[config.mk]
export PLATFORM = ihp-sg13g2
export DESIGN_NAME = keypad_digit_loader
export DESIGN_NICKNAME = d
export VERILOG_FILES = /design/src/rtl/keypad_digit_loader.sv
export SDC_FILE = /design/constraint.sdc
export NUM_CORES = 1
export LEC_CHECK = 0
export ABC_AREA = 1
export BUFFER_PORTS_ARGS = -buffer_cell sg13g2_buf_4
export CORE_ASPECT_RATIO = 0.9
export CORE_MARGIN = 35
export CORE_UTILIZATION = 45
export CTS_CLUSTER_DIAMETER = 200
export CTS_CLUSTER_SIZE = 4
export DETAILED_ROUTE_END_ITERATION = 8
export PLACE_DENSITY = 0.77
export SLEW_MARGIN = 20
export SYNTH_ARGS = -nofsm -noshare
export SYNTH_HDL_FRONTEND = slang
export SYNTH_SLANG_ARGS = --single-unit
[constraint.sdc]
create_clock -name clock -period 3.5 [get_ports clock]
set_clock_uncertainty 0.15 [all_clocks]
set_input_delay 0 -clock clock [delete_from_list [all_inputs] [get_ports clock]]
set_output_delay 0 -clock clock [all_outputs]
set_load 0.05 [all_outputs]
[src/rtl/keypad_digit_loader.sv]
// rtl/keypad_digit_loader.sv - keypad synchroniser, debouncer and three-digit preset loader
// Accepted digits shift in from the right; entries the mod-6 tens stage cannot hold are rejected.
module keypad_digit_loader #(
  parameter int DEBOUNCE = 4,
  parameter int CNT_W    = 3
) (
  input  logic       clock,
  input  logic       clear,
  input  logic [9:0] keypad,
  input  logic       en,
  output logic [3:0] data_mins,
  output logic [3:0] data_tens,
  output logic [3:0] data_ones,
  output logic       loadn,
  output logic       reject
);

  typedef enum logic [1:0] {
    S_IDLE,
    S_DEBOUNCE,
    S_ACCEPT,
    S_WAIT_RELEASE
  } state_t;

  localparam logic [CNT_W-1:0] CNT_LAST = CNT_W'(DEBOUNCE - 1);

  state_t           state, state_n;
  logic [9:0]       sync1, ks;
  logic [9:0]       code, code_n;
  logic [CNT_W-1:0] cnt, cnt_n;
  logic [3:0]       mins_n, tens_n, ones_n;
  logic             loadn_n, reject_n;
  logic             ks_valid, ks_invalid;

  function automatic logic [3:0] key_digit(input logic [9:0] c);
    key_digit = '0;
    for (int k = 0; k < 10; k++) begin
      if (c[k]) key_digit = 4'(k);
    end
  endfunction

  // exactly one key down is a valid code; two or more is a chord
  assign ks_valid   = (ks != '0) && ((ks & (ks - 10'd1)) == '0);
  assign ks_invalid = (ks != '0) && !ks_valid;

  always_ff @(posedge clock or posedge clear) begin
    if (clear) begin
      sync1     <= '0;
      ks        <= '0;
      code      <= '0;
      cnt       <= '0;
      state     <= S_IDLE;
      data_mins <= '0;
      data_tens <= '0;
      data_ones <= '0;
      loadn     <= 1'b1;
      reject    <= 1'b0;
    end else begin
      sync1     <= keypad;
      ks        <= sync1;
      code      <= code_n;
      cnt       <= cnt_n;
      state     <= state_n;
      data_mins <= mins_n;
      data_tens <= tens_n;
      data_ones <= ones_n;
      loadn     <= loadn_n;
      reject    <= reject_n;
    end
  end

  always_comb begin
    state_n  = state;
    code_n   = code;
    cnt_n    = cnt;
    mins_n   = data_mins;
    tens_n   = data_tens;
    ones_n   = data_ones;
    loadn_n  = 1'b1;
    reject_n = 1'b0;

    case (state)
      S_IDLE: begin
        if (ks_valid) begin
          code_n  = ks;
          cnt_n   = CNT_W'(1);
          state_n = S_DEBOUNCE;
        end else if (ks_invalid) begin
          reject_n = 1'b1;
          cnt_n    = '0;
          state_n  = S_WAIT_RELEASE;
        end
      end

      S_DEBOUNCE: begin
        if (ks == code) begin
          if (cnt == CNT_LAST) begin
            cnt_n   = '0;
            state_n = S_ACCEPT;
          end else begin
            cnt_n = cnt + CNT_W'(1);
          end
        end else if (ks_invalid) begin
          reject_n = 1'b1;
          cnt_n    = '0;
          state_n  = S_WAIT_RELEASE;
        end else begin
          cnt_n   = '0;
          state_n = S_IDLE;
        end
      end

      S_ACCEPT: begin
        // a units digit above 5 would land in the mod-6 tens counter
        if (en || (data_ones > 4'd5)) begin
          reject_n = 1'b1;
        end else begin
          mins_n  = data_tens;
          tens_n  = data_ones;
          ones_n  = key_digit(code);
          loadn_n = 1'b0;
        end
        cnt_n   = '0;
        state_n = S_WAIT_RELEASE;
      end

      S_WAIT_RELEASE: begin
        if (ks != '0) begin
          cnt_n = '0;
        end else if (cnt == CNT_LAST) begin
          cnt_n   = '0;
          state_n = S_IDLE;
        end else begin
          cnt_n = cnt + CNT_W'(1);
        end
      end

      default: begin
        cnt_n   = '0;
        state_n = S_IDLE;
      end
    endcase
  end

endmodule

==> results of run 1 <==
-- cells in the final DEF (no fill, tap or decap), types with 8 or more instances in the layout --
cell type,instances
nor2_1,17
o21ai_1,17
dfrbpq_1,49
xnor2_1,9
a21oi_1,8
buf_1,12
buf_4,35
nand3_1,8
nand2_1,41
inv_1,30
dlygate4sd3_1,12
-- sequential cells by signal (all words and copies together) (netlist names) --
name and flops:
loadn 1, ks 10, sync1 10, data_tens 4, state 2, data_mins 4, code 10, cnt 3
data_ones 4, reject 1
-- power groups by stage --
stage	Sequential (mW)	Clock [mW]	Combinational, mW
floorplan	0.826	0	0.0721
global placement	0.822	0	0.107
detailed placement	0.822	0	0.111
CTS	0.813	0.229	0.120
global route	0.815	0.250	0.132
finish	0.813	0.221	0.118
-- cell usage after synthesis --
master    number
buf_2          2
a21o_1         2
a21oi_1        8
nand4_1        3
mux2_1         6
nor3_1         1
xor2_1         1
dfrbpq_1      49
a22oi_1        1
o21ai_1       17
nand2b_1       1
nor2_2         4
nand2_1       41
inv_1         23
buf_4          2
xnor2_1        9
nor2_1        17
nor2b_1        6
nand3_1        8
-- per-layer routing --
layer / vias to the layer above / wire, um
Metal4: 0 / 38
Metal1: 796 / -
Metal3: 10 / 2610
Metal2: 578 / 2900
Metal5: - / 0
-- final timing paths --
path,startpoint,endpoint
setup / recovery,ks[2],code[3]
hold / removal,sync1[6],ks[6]
setup reg to reg,ks[2],code[3]
hold reg to reg,sync1[6],ks[6]
max in group asynchronous,clear,data_tens[1]
min in group asynchronous,clear,sync1[6]
-- cell families (layout without fill, tap and decap cells) --
family | after synthesis | after routing | synth area share [%]
AND/OR/NAND/NOR | 81 | 81 | 17.2
flip-flops | 49 | 49 | 64.3
AO/OA/AOI/OAI | 28 | 28 | 7.05
buffers and inverters | 27 | 89 | 4.62
XOR/XNOR | 10 | 10 | 3.89
multiplexers | 6 | 6 | 2.92
-- cell type report --
cell class | count | area share [%]
multi-input combinational | 125 | 25.7
inverter | 23 | 2.77
clock buffer | 9 | 2.89
clock inverter | 7 | 0.844
timing repair buffer | 50 | 14.6
sequential | 49 | 53.2
-- through the flow --
| step | power (mW) | setup slack, ns | std cells | instance area [um^2] | hold WS, ns |
|---|---|---|---|---|---|
| final | 1.15 | 1.91 | 263 | 4510 | 0.0398 |
| after global routing | 1.20 | 1.74 | 263 | 4510 | 0.0444 |
| after CTS | 1.16 | 1.91 | 263 | 4510 | 0.0427 |
| after detailed placement | 0.933 | 1.94 | 235 | 4150 | -0.0577 |
| after global placement | 0.929 | 2.02 | 235 | 4150 | -0.0580 |
| after floorplan | 0.899 | 2.29 | 201 | 3730 | -0.118 |
-- what timing repair did --
item / CTS / global route
hold buffers: 12 / 0
endpoints found under the hold margin: 14 / 0
setup buffers: 0 / 0
gates resized for setup: 0 / 0
setup endpoints to repair: 0 / 0
==> results.ini, run 1 <==
[worst_setup_path]
reg2reg_setup_slack_ns=1.91
worst-path-max-fanout=8
timing.setup.critical_path_class=reg2reg
worst-path-buf-inv=2
timing.critical_path.required_ns=3.46
critical-path-top-delay-family=simple AND/OR/NAND/NOR gates
depth_of_the_worst_register_to_register_path=9
setup.worst_path.end_class=flip-flop
worst-path-stages=9
worst-endpoint-arrival_ns=1.55
highest_cell_delay_on_the_worst_timing_path_ns=0.22
worst_setup_path_start_kind=flip-flop
cp_cell_sequence=nor2_2 -> nand3_1 -> nor2_2 -> nand3_1 -> nand4_1 -> buf_1 -> buf_1 -> nand2_1 -> o21ai_1
critical-path-slowest-cell=dfrbpq_1

[worst_hold_path]
whs_path_depth=0
holdCritPathClass=reg2reg

[global_route]
global_route.peak_usage_layer=Metal2
grt_pass1_vias=1415
grt_start_max_net_pins=9
gr-usage-metal4_pct=0
groute.usage.overall_pct=3.04
overflow=0
grt_pass1_wl_mm=8.63
grt_util_metal3_pct=5.16
number_of_antenna_violations_at_the_first_check_in_global_routing=0
grt.metal2_usage_pct=7.27

[detailed_routing]
vias_per_cell=5.26
drt_pass_1_iters=4
wire_per_inst_um=21.1
route.detailed.drc=0
initialDrtViolationCount=82
detail-route-antenna-nets=0
routed_wirelength_mm=5.55
dr_total_vias=1384

[layout]
multi_input_area_um2=1160
diodes=0
area.growth.synth_to_final_pct=21.0
final-seq-area_um2=2400
nets_final=271
final_core_utilization_pct=56.8
layout-drive-gt1-share_pct=14.8
final.fill_count=415

[floorplanning]
rows=22
chipHeight_um=156
core-area_um2=7940
die_w_um=166
tap_cells=0
initial_utilization_pct=47.0
pin_count=27
fp.dieArea_um2=26000

[pwr]
power_frac_clock_pct=19.2
power.switching_mw=0.206
irDropWorstVdd_uv=2250
cellInternalPower_mw=0.946
static-leakage-power_nw=243
sw_frac_of_total_pct=17.9
power.combinational.fraction_pct=10.3
cellPowerDensity_nw_per_um2=255
share_of_total_power_in_sequential_cells_pct=70.6

[logic_synthesis]
ys_top_cells_by_area=dfrbpq_1 64%, nand2_1 8.0%, o21ai_1 4.1%
ys_seq_area_share_pct=64.3
synth_fp_nets=214
ys.warnings.count=1
syn_inst=201
synth_cell_types=19
yosys_register_bits=49
synth_area_per_cell_um2=18.6
synth_largest_type_area_fraction_pct=64.3
netlist_area_um2=3730
synth_area_leader_cell=dfrbpq_1

[timing]
rsz0062_at_grt=false
final-max-slew-violation-count=0
drv_fanout=0
totalNegativeSetupSlack_ns=0
fmax_mhz=627
tightest_slew_ns=0.273
fin_crit_sh_pct=45.5
worst_slew_margin_rel_pct=89.1
final-hold-violation-count=0
timing.final.setup_violations=0
finalWorstPathRequiredPeriod_ns=1.59

[placed_design]
dp_hpwl_mm=4.24
routabilityCongestion=0.514
port_buffers=26

[clock_network]
numCtsBuffers=9
clock_latency_on_the_worst_skew_pair_ns=0.24
clockRootBuffer=buf_4
h-tree-depth=3
clock_tree_from_tritoncts=done
cts.clk_slew.worst_paths_ns=0.05
cts_max_path_buffers=2
clkSinkCount=49

[run_status]
run_status=finished, final reports clean

[run]
cap_viol_max_count=0

No activity file was read; power rests on OpenSTA's default activity.
==> run 2: changes to the inputs <==
==> constraint.sdc (replaced) <==
create_clock -name clock -period 1.56 [get_ports clock]
set_clock_uncertainty 0.15 [all_clocks]
set_input_delay 0 -clock clock [delete_from_list [all_inputs] [get_ports clock]]
set_output_delay 0 -clock clock [all_outputs]
set_load 0.05 [all_outputs]
==> run 2 against run 1 <==
  * Power up 120%
  * Critical endpoint is now code[4]
  * First-iteration DRC count is 17% higher
  * Register-to-register slack worse by 1.8 ns
  * Worst hold slack lost 0.0034 ns
  * Die area stayed put
  * Design area is 1.2% higher
  * Clock-buffer cell count stayed put
  * Largest power group unchanged
==> results.ini, run 2 (synthesized netlist as in run 1, its figures left out) <==
[worst_setup_path]
worst_setup_path_start_kind=flip-flop
worst-endpoint-arrival_ns=1.35
worst-path-buf-inv=2
depth_of_the_worst_register_to_register_path=9
setup.worst_path.end_class=flip-flop
highest_cell_delay_on_the_worst_timing_path_ns=0.21
rr_startpoint=ks[2]
worst_reg2reg_path_endpoint=code[4]
critical_path.startpoint=ks[2]
cp_cell_sequence=nor2_2 -> nand3_1 -> nor2_2 -> nand2_1 -> nand2_1 -> nand4_1 -> buf_4 -> buf_1 -> o21ai_1
reg2reg_setup_slack_ns=0.15
worst-path-stages=9
timing.setup.critical_path_class=reg2reg
critical-path-slowest-cell=dfrbpq_1
critical-path-top-delay-family=simple AND/OR/NAND/NOR gates
timing.critical_path.required_ns=1.50
worst-path-max-fanout=6

[layout]
final-seq-area_um2=2400
layout.cell_area.non_filler_um2=4570
reg_top3=code: 10 flops, ks: 10 flops, sync1: 10 flops
multi_input_area_um2=1160
layout.cells.most_common_list=49 x dfrbpq_1, 41 x nand2_1, 37 x buf_4, 30 x inv_1
diodes=0
layout-drive-gt1-share_pct=15.7
nets_final=276
area.growth.synth_to_final_pct=22.4
final.fill_count=416
layout_commonest_cell=dfrbpq_1

[worst_hold_path]
hold_end=ks[5]
holdCritPathClass=reg2reg
startpoint_of_the_tightest_hold_check_path=sync1[5]
whs_path_depth=0

[detailed_routing]
route.detailed.drc=0
wire_per_inst_um=21.3
detail-route-antenna-nets=0
dr_total_vias=1377
vias_per_cell=5.14
drt_pass_1_iters=4
initialDrtViolationCount=96
routed_wirelength_mm=5.70

[clock_network]
cts_max_path_buffers=2
numCtsBuffers=9
number_of_gates_resized_after_cts=0
clockRootBuffer=buf_4
clock_latency_on_the_worst_skew_pair_ns=0.23
clkSinkCount=49
h-tree-depth=3
cts.clk_slew.worst_paths_ns=0.05
clock_tree_from_tritoncts=done

[floorplanning]
tap_cells=0
core-area_um2=7940
die_w_um=166
chipHeight_um=156
fp.dieArea_um2=26000
pin_count=27
rows=22
initial_utilization_pct=47.0

[timing]
final-hold-violation-count=0
tightest_slew_ns=0.206
totalNegativeSetupSlack_ns=0
fmax_mhz=711
timing.final.setup_violations=0
rsz0062_at_grt=false
final-max-slew-violation-count=0
fin_crit_sh_pct=90.1
finalWorstPathRequiredPeriod_ns=1.41
worst_slew_margin_rel_pct=91.8
drv_fanout=0

[pwr]
static-leakage-power_nw=241
cellPowerDensity_nw_per_um2=566
irDropWorstVdd_uv=7620

[global_route]
number_of_antenna_violations_at_the_first_check_in_global_routing=0
overflow=0
grt_start_max_net_pins=9
grt_pass1_vias=1385
grt_util_metal3_pct=5.51
gr-usage-metal4_pct=0
groute.usage.overall_pct=3.07
grt.metal2_usage_pct=6.94
grt_pass1_wl_mm=8.82
global_route.peak_usage_layer=Metal2

[placed_design]
placedInstanceArea_um2=4180
port_buffers=26
routabilityCongestion=0.513
dp_hpwl_mm=4.36

[run]
cap_viol_max_count=0

[run_status]
run_status=finished, final reports clean

-- run 2: changes by cell type in the layout (fill, tap and decap cells not counted) --
cell | previous run | this run
buf_4 | 35 | 37
buf_1 | 12 | 14
buf_2 | 0 | 1
-- run 2: what timing repair did --
action,in CTS,in global routing
hold endpoints to repair,19,0
hold buffers,12,0
setup endpoints to repair,0,9
setup buffers,0,2
-- run 2: area by class of cell --
cell class              count  area share, %
flip-flops and latches     49           52.6
clock inverters             7          0.834
multi-input cells         125           25.4
inverters                  23           2.74
clock buffers               9           2.86
repair buffers             55           15.6
-- run 2: where the power goes --
| part | internal [mW] | switching, mW |
|---|---|---|
| combinational | 0.122 | 0.147 |
| sequential | 1.78 | 0.0479 |
| clock | 0.226 | 0.264 |
-- run 2: worst max path at each step --
stage | to | slack (ns)
3_5_place_dp | code[4] | 0.10
6_report | code[4] | 0.15
3_3_place_gp | code[8] | 0.18
5_1_grt | code[2] | 0.04
2_1_floorplan | cnt[0] | 0.35
4_1_cts | code[4] | 0.08
-- run 2: per-stage QoR --
stage                     util, %  std cells  setup WS (ns)  power, mW  hold slack [ns]
after floorplan                 -        201          0.345       2.02           -0.118
after global placement       52.6        238          0.175       2.09          -0.0579
after detailed placement     52.6        238          0.104       2.09          -0.0577
after CTS                    57.2        266         0.0754       2.60           0.0357
after global routing         57.5        268         0.0410       2.68           0.0377
final                        57.5        268          0.154       2.58           0.0363
-- run 2: layer usage --
metal / up-vias / wire length [um]
Metal1: 811 / -
Metal2: 554 / 2980
Metal3: 12 / 2650
Metal4: 0 / 65
Metal5: - / 0
==> run 3: changes to the inputs <==
--- a/config.mk
+++ b/config.mk
@@ -8,13 +8,13 @@
 export ABC_AREA = 1
 export BUFFER_PORTS_ARGS = -buffer_cell sg13g2_buf_4
 export CORE_ASPECT_RATIO = 0.9
-export CORE_MARGIN = 35
+export CORE_MARGIN = 22
 export CORE_UTILIZATION = 45
 export CTS_CLUSTER_DIAMETER = 200
 export CTS_CLUSTER_SIZE = 4
 export DETAILED_ROUTE_END_ITERATION = 8
 export PLACE_DENSITY = 0.77
-export SLEW_MARGIN = 20
+export SLEW_MARGIN = 30
 export SYNTH_ARGS = -nofsm -noshare
 export SYNTH_HDL_FRONTEND = slang
 export SYNTH_SLANG_ARGS = --single-unit
==> run 3 against run 2 <==
  * Design area hardly changed
  * Critical endpoint is now code[1]
  * Largest power group unchanged
  * Sequential cell count stayed put
  * Combinational power hardly changed
==> results.ini, run 3 (synthesized netlist as in run 1, its figures left out) <==
[worst_setup_path]
timing.critical_path.to=code[1]
setup.worst_path.end_class=flip-flop
rr_startpoint=ks[0]
depth_of_the_worst_register_to_register_path=9
timing.setup.critical_path_class=reg2reg
worst-path-max-fanout=8
timing.critical_path.required_ns=1.50
worst-endpoint-arrival_ns=1.31
worst_setup_path_start_kind=flip-flop
worst_reg2reg_path_endpoint=code[1]
critical_path.startpoint=ks[0]
reg2reg_setup_slack_ns=0.20

[global_route]
overflow=0
grt_util_metal3_pct=7.29
number_of_antenna_violations_at_the_first_check_in_global_routing=0
grt_pass1_vias=1422
grt.metal2_usage_pct=10.4
groute.usage.overall_pct=4.35
global_route.peak_usage_layer=Metal2
grt_start_max_net_pins=9
gr-usage-metal4_pct=0
grt_pass1_wl_mm=8.60

[timing]
worst_slew_margin_rel_pct=91.4
fin_hold_ws_ns=0.0451
timing.final.setup_violations=0
drv_fanout=0
fmax_mhz=733
finalWorstPathRequiredPeriod_ns=1.36
fin_crit_sh_pct=87.5
final-hold-violation-count=0
tightest_slew_ns=0.217
rsz0062_at_grt=false
worst_slack_ns=0.195
totalNegativeSetupSlack_ns=0
final-max-slew-violation-count=0

[layout]
area.growth.synth_to_final_pct=22.5
stdcell_count=269
layout-drive-gt1-share_pct=16.0
nets_final=277
reg_top3=code: 10 flops, ks: 10 flops, sync1: 10 flops
diodes=0
layout.cells.most_common_list=49 x dfrbpq_1, 41 x nand2_1, 36 x buf_4, 30 x inv_1
final.fill_count=420
layout_commonest_cell=dfrbpq_1

[detailed_routing]
routed_wirelength_mm=5.30
wire_per_inst_um=19.7
wl_metal2_mm=2.85
dr_total_vias=1385
metal3WireLength_mm=2.36
route.metal4.wl_um=96
route.detailed.drc=0
drt_pass_1_iters=4
initialDrtViolationCount=78
detail-route-antenna-nets=0
vias_per_cell=5.15

[placed_design]
dp_hpwl_mm=3.95
routabilityCongestion=0.530
instance_count_after_placement_with_tap_cells_included=238
port_buffers=26
preCtsSetupSlack_ns=0.0759

[clock_network]
clock_tree_from_tritoncts=done
clkSinkCount=49
cts_max_path_buffers=2
numCtsBuffers=9
cts.clk_slew.worst_paths_ns=0.05
number_of_gates_resized_after_cts=0
clock_latency_on_the_worst_skew_pair_ns=0.23
h-tree-depth=3
clockRootBuffer=buf_4

[floorplanning]
die_w_um=140
fp.dieArea_um2=18300
tap_cells=0
rows=22
initial_utilization_pct=47.0
core-area_um2=7940
chipHeight_um=130
pin_count=27

[worst_hold_path]
whs_path_depth=0
holdCritPathClass=reg2reg

[pwr]
static-leakage-power_nw=240
cellPowerDensity_nw_per_um2=565
irDropWorstVdd_uv=6410

[run_status]
run_status=finished, final reports clean

[run]
cap_viol_max_count=0

==> run 3: cell count changes in the layout (fill, tap and decap cells not counted) <==
cell	delta
buf_2	+2
buf_4	-1
==> run 3: layout make-up <==
| cell class | instances | area, um^2 | area share [%] |
|---|---|---|---|
| clock buffer | 9 | 131 | 2.86 |
| clock inverter | 7 | 38.1 | 0.834 |
| inverter | 23 | 125 | 2.74 |
| multi-input combinational | 125 | 1160 | 25.4 |
| sequential | 49 | 2400 | 52.5 |
| timing repair buffer | 56 | 717 | 15.7 |
==> run 3: power breakdown <==
part | switching, mW | internal [mW] | total (mW)
logic | 0.149 | 0.121 | 0.271
clock network | 0.262 | 0.226 | 0.488
registers | 0.0466 | 1.78 | 1.82
==> run 3: metal layers <==
layer / share of wire, % / vias up
Metal4: 1.8 / 0
Metal3: 45 / 18
Metal2: 54 / 557
Metal5: 0 / -
Metal1: - / 810
==> run 3: stage by stage <==
step / utilization, % / area [um^2] / power, mW
floorplan: - / 3730 / 2.02
global placement: 52.6 / 4180 / 2.09
detailed placement: 52.6 / 4180 / 2.10
CTS: 57.2 / 4540 / 2.60
global route: 57.5 / 4570 / 2.69
finish: 57.5 / 4570 / 2.58
==> run 3: critical path, stage by stage (launching register included) <==
cell	delay, ns
dfrbpq_1	0.22
nor2_2	0.09
nand3_1	0.12
nand2_1	0.06
nand3_1	0.09
nor2_2	0.07
nand4_1	0.11
buf_4	0.11
buf_2	0.11
o21ai_1	0.10
==> run 3: timing repair <==
item,4_1_cts,5_1_grt
endpoints found under the hold margin,13,0
setup buffers,0,3
setup endpoints to repair,0,10
hold buffers,12,0
==> run 3: how the worst min path moves through the flow <==
stage	start	end	slack, ns
floorplan	keypad[0]	sync1[0]	-0.12
global placement	keypad[8]	sync1[8]	-0.06
detailed placement	keypad[9]	sync1[9]	-0.06
CTS	sync1[0]	ks[0]	0.04
global route	keypad[1]	sync1[1]	0.05
finish	sync1[6]	ks[6]	0.05
